<file path="src/rtl/cmp_sweep_ctrl.sv">
// cmp_sweep_ctrl: sweeps all 16 (a,b) pairs into the comparator, counts colors and builds a signature
// Ports:
//   clk, rst                    clock, synchronous active-high reset
//   start                       begin a sweep (accepted only when idle)
//   abort                       end a running sweep early (honoured only while driving)
//   red_in, blue_in, green_in   comparator color outputs
//   a_out, b_out                operands driven to the comparator
//   busy                        high while pairs are being driven
//   done                        one-cycle pulse when a full sweep completes
//   aborted                     sticky flag set by abort, cleared by the next accepted start
//   red_cnt, blue_cnt, green_cnt  pairs that lit each color
//   sig                         8-bit signature folded from every sample
module cmp_sweep_ctrl #(
    parameter int DWELL = 4
) (
    input  logic       clk,
    input  logic       rst,
    input  logic       start,
    input  logic       abort,
    input  logic       red_in,
    input  logic       blue_in,
    input  logic       green_in,
    output logic [1:0] a_out,
    output logic [1:0] b_out,
    output logic       busy,
    output logic       done,
    output logic       aborted,
    output logic [4:0] red_cnt,
    output logic [4:0] blue_cnt,
    output logic [4:0] green_cnt,
    output logic [7:0] sig
);
    typedef enum logic [1:0] {IDLE, DRIVE, DONE} state_t;
    state_t state;
    logic [3:0] idx;
    logic [7:0] dwell;
    logic [3:0] nxt;
    logic       last;
    assign nxt  = idx + 4'd1;
    assign last = dwell == 8'(DWELL - 1);
    always_ff @(posedge clk) begin
        if (rst) begin
            state     <= IDLE;
            idx       <= '0;
            dwell     <= '0;
            a_out     <= '0;
            b_out     <= '0;
            busy      <= 1'b0;
            done      <= 1'b0;
            aborted   <= 1'b0;
            red_cnt   <= '0;
            blue_cnt  <= '0;
            green_cnt <= '0;
            sig       <= '0;
        end else begin
            case (state)
                IDLE: begin
                    done <= 1'b0;
                    busy <= 1'b0;
                    if (start) begin
                        state     <= DRIVE;
                        busy      <= 1'b1;
                        idx       <= '0;
                        dwell     <= '0;
                        a_out     <= '0;
                        b_out     <= '0;
                        aborted   <= 1'b0;
                        red_cnt   <= '0;
                        blue_cnt  <= '0;
                        green_cnt <= '0;
                        sig       <= '0;
                    end
                end
                DRIVE: begin
                    if (abort) begin
                        // abort wins over a coincident sample, which is dropped
                        state   <= IDLE;
                        busy    <= 1'b0;
                        aborted <= 1'b1;
                    end else if (last) begin
                        red_cnt   <= red_cnt + 5'(red_in);
                        blue_cnt  <= blue_cnt + 5'(blue_in);
                        green_cnt <= green_cnt + 5'(green_in);
                        sig <= {sig[6:0], sig[7] ^ sig[5] ^ sig[4] ^ sig[3]} ^ {5'b0, red_in, blue_in, green_in};
                        if (idx == 4'd15) begin
                            state <= DONE;
                            busy  <= 1'b0;
                            done  <= 1'b1;
                        end else begin
                            idx   <= nxt;
                            dwell <= '0;
                            a_out <= nxt[3:2];
                            b_out <= nxt[1:0];
                        end
                    end else begin
                        dwell <= dwell + 8'd1;
                    end
                end
                default: begin
                    done  <= 1'b0;
                    state <= IDLE;
                end
            endcase
        end
    end
endmodule

</file>
<file path="config.mk">
export PLATFORM = ihp-sg13g2
export DESIGN_NAME = cmp_sweep_ctrl
export DESIGN_NICKNAME = d
export VERILOG_FILES = /design/src/rtl/cmp_sweep_ctrl.sv
export SDC_FILE = /design/constraint.sdc
export NUM_CORES = 1
export LEC_CHECK = 0
export ABC_CLOCK_PERIOD_IN_PS = 1590
export BUFFER_PORTS_ARGS = -buffer_cell sg13g2_buf_2
export CORE_AREA = 24 24 125 128
export DETAILED_ROUTE_END_ITERATION = 8
export DIE_AREA = 0 0 149 152
export RECOVER_POWER = 25
export SLEW_MARGIN = 10
export SYNTH_ARGS = -nofsm -noshare
export SYNTH_HDL_FRONTEND = slang
export SYNTH_SLANG_ARGS = --single-unit
</file>
<file path="constraint.sdc">
create_clock -name clk -period 1.59 [get_ports clk]
set_clock_uncertainty 0.2 [all_clocks]
set_input_delay 0.318 -clock clk [delete_from_list [all_inputs] [get_ports clk]]
set_output_delay 0.318 -clock clk [all_outputs]
set_load 0.01 [all_outputs]
</file>
==> impl_metrics.env, run 1 <==
export IMPL_end_kind="flip-flop"
export IMPL_r2r_start="dwell[3]"
export IMPL_finalNetCount=337
export IMPL_ys_types=33
export IMPL_insertion_delay_ps=230
export IMPL_ant_nets=0
export IMPL_tightest_slew_ps=269
export IMPL_grtUsageTotal=0.0474
export IMPL_hold_viol_final=0
export IMPL_power_density_nw_per_um2=421
export IMPL_hold_class="primary input to flip-flop"
export IMPL_cp_data_arrival_time_ps=1370
export IMPL_status="finished, final reports clean"
export IMPL_seq_area_frac_synth=0.499
export IMPL_drv_fanout=0
export IMPL_drive_gt1_frac=0.116
export IMPL_ir_worst_vdd_v=0.00300
export IMPL_gp_congestion=0.507
export IMPL_setup_viol=0
export IMPL_synthCells=236
export IMPL_hold_worst_slack_ps=35.4
export IMPL_worstHoldStart="rst"
export IMPL_setup_slack_ps=116
export IMPL_drv_slew=0
export IMPL_grt_pass1_wl_um=12000
export IMPL_cts_sinks=40
export IMPL_grt_overflow=0
export IMPL_antenna_cells=0
export IMPL_core_um2=9910
export IMPL_critPathKind="flip-flop to flip-flop"
export IMPL_r2r_slack_ps=120
export IMPL_pre_cts_slack_ps=71.3
export IMPL_cts_hold_buf=0
export IMPL_dr_pass1_iters=4
export IMPL_syn_area_um2=3930
export IMPL_synth_area_per_cell_um2=16.6
export IMPL_die_h_um=152
export IMPL_worst_setup_path_start_kind="flip-flop"
export IMPL_portBuffers=36
export IMPL_initialDrtViolationCount=117
export IMPL_cts_root_buffer="buf_4"
export IMPL_die_x_um=149
export IMPL_power_w=0.00193
export IMPL_vias=1880
export IMPL_most_common_layout_cells="dfrbpq_1 (40), tiehi (40), a21oi_1 (39), buf_1 (35)"
export IMPL_top_level_ports=37
export IMPL_hpwl_um=5870
export IMPL_placed_cell_area_um2=4490
export IMPL_grt_pass1_vias=2003
export IMPL_grt_max_degree=9
export IMPL_maxSlewHeadroom=0.893
export IMPL_tns_ps=0
export IMPL_drcViolationCount=0
export IMPL_worstPathRequired_ps=1490
export IMPL_hold_depth=2
export IMPL_initial_utilization=0.397
export IMPL_cts_setup_buffers=0
export IMPL_leakagePower_nw=340
export IMPL_area_growth_pct=17.0
export IMPL_post_drt_via_cell_ratio=5.73
export IMPL_max_clock_path_buffers=2
export IMPL_cp_max_fo=8
export IMPL_maxCapViolations=0
export IMPL_rows=26
export IMPL_antenna_found_initial=0
export IMPL_rsz0062_at_grt="true"
export IMPL_wirelength_um=7420
export IMPL_min_period_over_period=0.927
export IMPL_nWellTaps=0
export IMPL_clock_fmax_mhz=679
export IMPL_ys_ff_latch=40
export IMPL_fin_crit_ps=1470
export IMPL_reg2reg_depth=6
export IMPL_cts_tree="built"
export IMPL_wl_per_cell_um=22.6
export IMPL_r2r_end="red_cnt[0]"
export IMPL_die_area_um2=22600
export IMPL_ys_warn_count=1
export IMPL_hold_end="dwell[0]"
export IMPL_finalInstanceArea_um2=4590
export IMPL_cts_clk_slew_worst_paths_ps=40
export IMPL_htreeDepth=3
export IMPL_cts_buffers=9
critical path, stage by stage (launching register included):
cell	delay, ps
dfrbpq_1	220
nor4_2	190
nand3_1	190
a21oi_2	130
buf_1	190
nand3b_1	120
a21oi_1	90
final cells by class:
| class | instances | area [um^2] |
|---|---|---|
| multi-input combinational | 168 | 1680 |
| tie | 40 | 290 |
| sequential | 40 | 1960 |
| fill | 634 | 5310 |
| clock buffer | 9 | 131 |
| timing repair buffer | 58 | 463 |
| inverter | 13 | 70.8 |
stage by stage:
| step | util | cells |
|---|---|---|
| after floorplan | - | 275 |
| after global placement | 0.453 | 319 |
| after detailed placement | 0.453 | 319 |
| after CTS | 0.466 | 328 |
| after global routing | 0.464 | 328 |
| final | 0.464 | 328 |
where the power goes:
| group | internal (W) | switching [W] |
|---|---|---|
| combinational | 0.0000394 | 0.0000859 |
| sequential | 0.00137 | 0.00000779 |
| clock | 0.000207 | 0.000221 |
| total | 0.00162 | 0.000315 |
what timing repair did:
action	in CTS	in global routing
resized for setup	0	3
setup endpoints to repair	0	10
hold endpoints to repair	0	0
cell usage after synthesis:
cell      number  share of area
dfrbpq_1      40           0.50
a21oi_1       39          0.090
o21ai_1       23          0.053
nand3_1       20          0.046
nand2_1       14          0.026
inv_1         13          0.018
nand3b_1      13          0.042
nor2_1        12          0.022
or3_1          7          0.023
buf_1          5         0.0092
nand4_1        5          0.014
nand2b_1       4         0.0092
xnor2_1        4          0.015
a21o_1         3         0.0097
a22oi_1        3         0.0083
and2_1         3         0.0069
buf_4          3          0.011
buf_8          3          0.018
a221oi_1       2         0.0074
and3_1         2         0.0065
buf_2          2         0.0046
nor2b_1        2         0.0046
nor3_1         2         0.0046
or4_1          2         0.0074
xor2_1         2         0.0074
a21oi_2        1         0.0037
and4_2         1         0.0042
buf_16         1          0.012
mux2_1         1         0.0046
nand2b_2       1         0.0037
nor4_2         1         0.0055
or2_1          1         0.0023
tiehi          1         0.0018
cells by family (layout without fill, tap and decap cells):
group	Yosys count	after routing	synth area share
AO/OA/AOI/OAI	71	71	0.172
XOR/XNOR	6	6	0.0222
buffers and inverters	27	80	0.0725
flip-flops	40	40	0.499
multiplexers	1	1	0.00462
other	1	40	0.00185
AND/OR/NAND/NOR	90	90	0.228
registers in the layout, indices dropped and copies added (netlist names):
register,count
dwell,8
sig,8
blue_cnt,5
green_cnt,5
red_cnt,5
a_out,2
state,2
aborted,1
b_out,1
busy,1
done,1
idx,1
worst max path at each step:
| stage | start | end | depth (start not counted) |
|---|---|---|---|
| 5_1_grt | dwell[4] | green_cnt[3] | 6 |
| 2_1_floorplan | abort | dwell[6] | 7 |
| 6_report | dwell[3] | red_cnt[0] | 6 |
| 3_5_place_dp | abort | red_cnt[0] | 7 |
| 4_1_cts | dwell[3] | dwell[5] | 6 |
| 3_3_place_gp | abort | sig[6] | 7 |
metal layers:
| metal | vias to the layer above | wire (um) | track usage |
|---|---|---|---|
| Metal1 | 1014 | - | - |
| Metal2 | 842 | 3880 | 0.114 |
| Metal3 | 22 | 3430 | 0.0787 |
| Metal4 | 2 | 102 | 0 |
| Metal5 | - | 6 | 0 |
Power figures use the tool's default switching activity.
==> run 2, diff against run 1 <==
--- a/config.mk
+++ b/config.mk
@@ -7,9 +7,10 @@
 export LEC_CHECK = 0
 export ABC_CLOCK_PERIOD_IN_PS = 1590
 export BUFFER_PORTS_ARGS = -buffer_cell sg13g2_buf_2
-export CORE_AREA = 24 24 125 128
+export CORE_AREA = 24 24 109 112
 export DETAILED_ROUTE_END_ITERATION = 8
-export DIE_AREA = 0 0 149 152
+export DIE_AREA = 0 0 133 136
+export PLACE_DENSITY = 0.79
 export RECOVER_POWER = 25
 export SLEW_MARGIN = 10
 export SYNTH_ARGS = -nofsm -noshare
==> impl_metrics.env, run 2 (synthesized netlist as in run 1, its figures left out) <==
export IMPL_status="finished, final reports clean"
export IMPL_grt_pass1_vias=1871
export IMPL_seqPwrFrac=0.709
export IMPL_internal_power_w=0.00162
export IMPL_top_layer="Metal4"
export IMPL_most_common_layout_cells="buf_1 (43), tiehi (40), a21oi_1 (39), dfrbpq_1 (38), buf_2 (24)"
export IMPL_grtUsageTotal=0.0573
export IMPL_rows=22
export IMPL_maxSlewHeadroom=0.892
export IMPL_initial_utilization=0.556
export IMPL_cts_clk_slew_worst_paths_ps=50
export IMPL_worstPathRequired_ps=1500
export IMPL_switching_share=0.166
export IMPL_drive_gt1_frac=0.116
export IMPL_grt_max_degree=9
export IMPL_fin_crit_ps=1480
export IMPL_portBuffers=36
export IMPL_cts_hold_buf=0
export IMPL_hpwl_um=5700
export IMPL_antenna_found_initial=0
export IMPL_metal3RoutedLength_um=3280
export IMPL_insertion_delay_ps=230
export IMPL_cts_tree="built"
export IMPL_htreeDepth=3
export IMPL_setup_viol=0
export IMPL_hold_class="primary input to flip-flop"
export IMPL_leakagePower_nw=169
export IMPL_power_density_nw_per_um2=418
export IMPL_grt_pass1_wl_um=11400
export IMPL_antenna_cells=0
export IMPL_clock_fmax_mhz=677
export IMPL_vias=1945
export IMPL_drcViolationCount=0
export IMPL_setup_worst_path_start="dwell[3]"
export IMPL_r2r_start="dwell[3]"
export IMPL_fin_util=0.659
export IMPL_tightest_slew_ps=272
export IMPL_cts_buffers=9
export IMPL_wirelength_um=7370
export IMPL_clockPowerShare=0.223
export IMPL_cp_max_fo=6
export IMPL_worst_setup_path_start_kind="flip-flop"
export IMPL_end_kind="flip-flop"
export IMPL_ir_worst_vdd_v=0.00394
export IMPL_wl_metal4_um=247
export IMPL_combPwrFrac=0.068
export IMPL_gp_congestion=0.514
export IMPL_worstHoldStart="rst"
export IMPL_critPathSlowestCell="and3_2"
export IMPL_grt_overflow=0
export IMPL_wirelength_metal2_um=3840
export IMPL_hold_viol_final=0
export IMPL_finalInstanceArea_um2=4660
export IMPL_initialDrtViolationCount=139
export IMPL_wl_per_cell_um=21.9
export IMPL_cp_data_arrival_time_ps=1380
export IMPL_die_h_um=136
export IMPL_mostFrequentLayoutCell="buf_1"
export IMPL_power_w=0.00195
export IMPL_top_level_ports=37
export IMPL_max_clock_path_buffers=2
export IMPL_nWellTaps=0
export IMPL_post_drt_via_cell_ratio=5.77
export IMPL_placed_cell_area_um2=4500
export IMPL_min_period_over_period=0.929
export IMPL_maxCapViolations=0
export IMPL_largest_registers="dwell (8), sig (8)"
export IMPL_ant_nets=0
export IMPL_drv_slew=0
export IMPL_drv_fanout=0
export IMPL_cpPeakStageDelay_ps=220
export IMPL_cts_root_buffer="buf_4"
export IMPL_cts_sinks=40
export IMPL_die_x_um=133
export IMPL_finalNetCount=346
export IMPL_core_um2=7070
export IMPL_crit_chain="nor4_2 > and3_2 > o21ai_1 > buf_2 > buf_1 > or3_1 > a21oi_1"
export IMPL_die_area_um2=18100
export IMPL_dr_pass1_iters=4
export IMPL_power_switching_w=0.000323
export IMPL_area_growth_pct=18.5
export IMPL_tns_ps=0
export IMPL_critPathKind="flip-flop to flip-flop"
[run 2: path summary, 6_finish.rpt]
path         depth (start not counted)            to  slack [ps]
max                                  7  green_cnt[1]         110
min                                  2        sig[3]          70
max reg2reg                          7  green_cnt[1]         110
min reg2reg                          2          done         100
[run 2: final cells by class]
class	instances	area, um^2
Clock buffer	9	131
Fill cell	370	2410
Inverter	13	70.8
Multi-Input combinational cell	168	1670
Sequential cell	40	1960
Tie cell	40	290
Timing Repair Buffer	67	530
[run 2: critical path: cells and delay by family, from the launching register on]
kind | cells | cell delay (ps)
simple gates | 3 | 550
flops | 1 | 210
buf+inv | 2 | 210
compound gates | 2 | 180
[run 2: repair_timing]
| action | CTS | global route |
|---|---|---|
| setup buffers | 0 | 7 |
| setup endpoints to repair | 0 | 14 |
| resized for setup | 0 | 4 |
[run 2: metal layers]
| metal | vias to the layer above | global-route usage |
|---|---|---|
| Metal3 | 51 | 0.0902 |
| Metal5 | - | 0 |
| Metal2 | 860 | 0.146 |
| Metal4 | 0 | 0.000263 |
| Metal1 | 1034 | - |
[run 2: power by group through the flow]
stage,clock (W),combinational (W),sequential [W]
floorplan,0,0.000103,0.00140
global placement,0,0.000124,0.00140
detailed placement,0,0.000125,0.00140
CTS,0.000444,0.000125,0.00138
global route,0.000478,0.000148,0.00138
finish,0.000434,0.000133,0.00138
[run 2: metrics by stage]
step	hold slack [ps]	setup WS [ps]	instances
after floorplan	86.9	234	275
after global placement	89.7	91.2	321
after detailed placement	94.1	42.6	321
after CTS	68.2	67.3	330
after global routing	63.7	-0.868	337
final	69.3	113	337
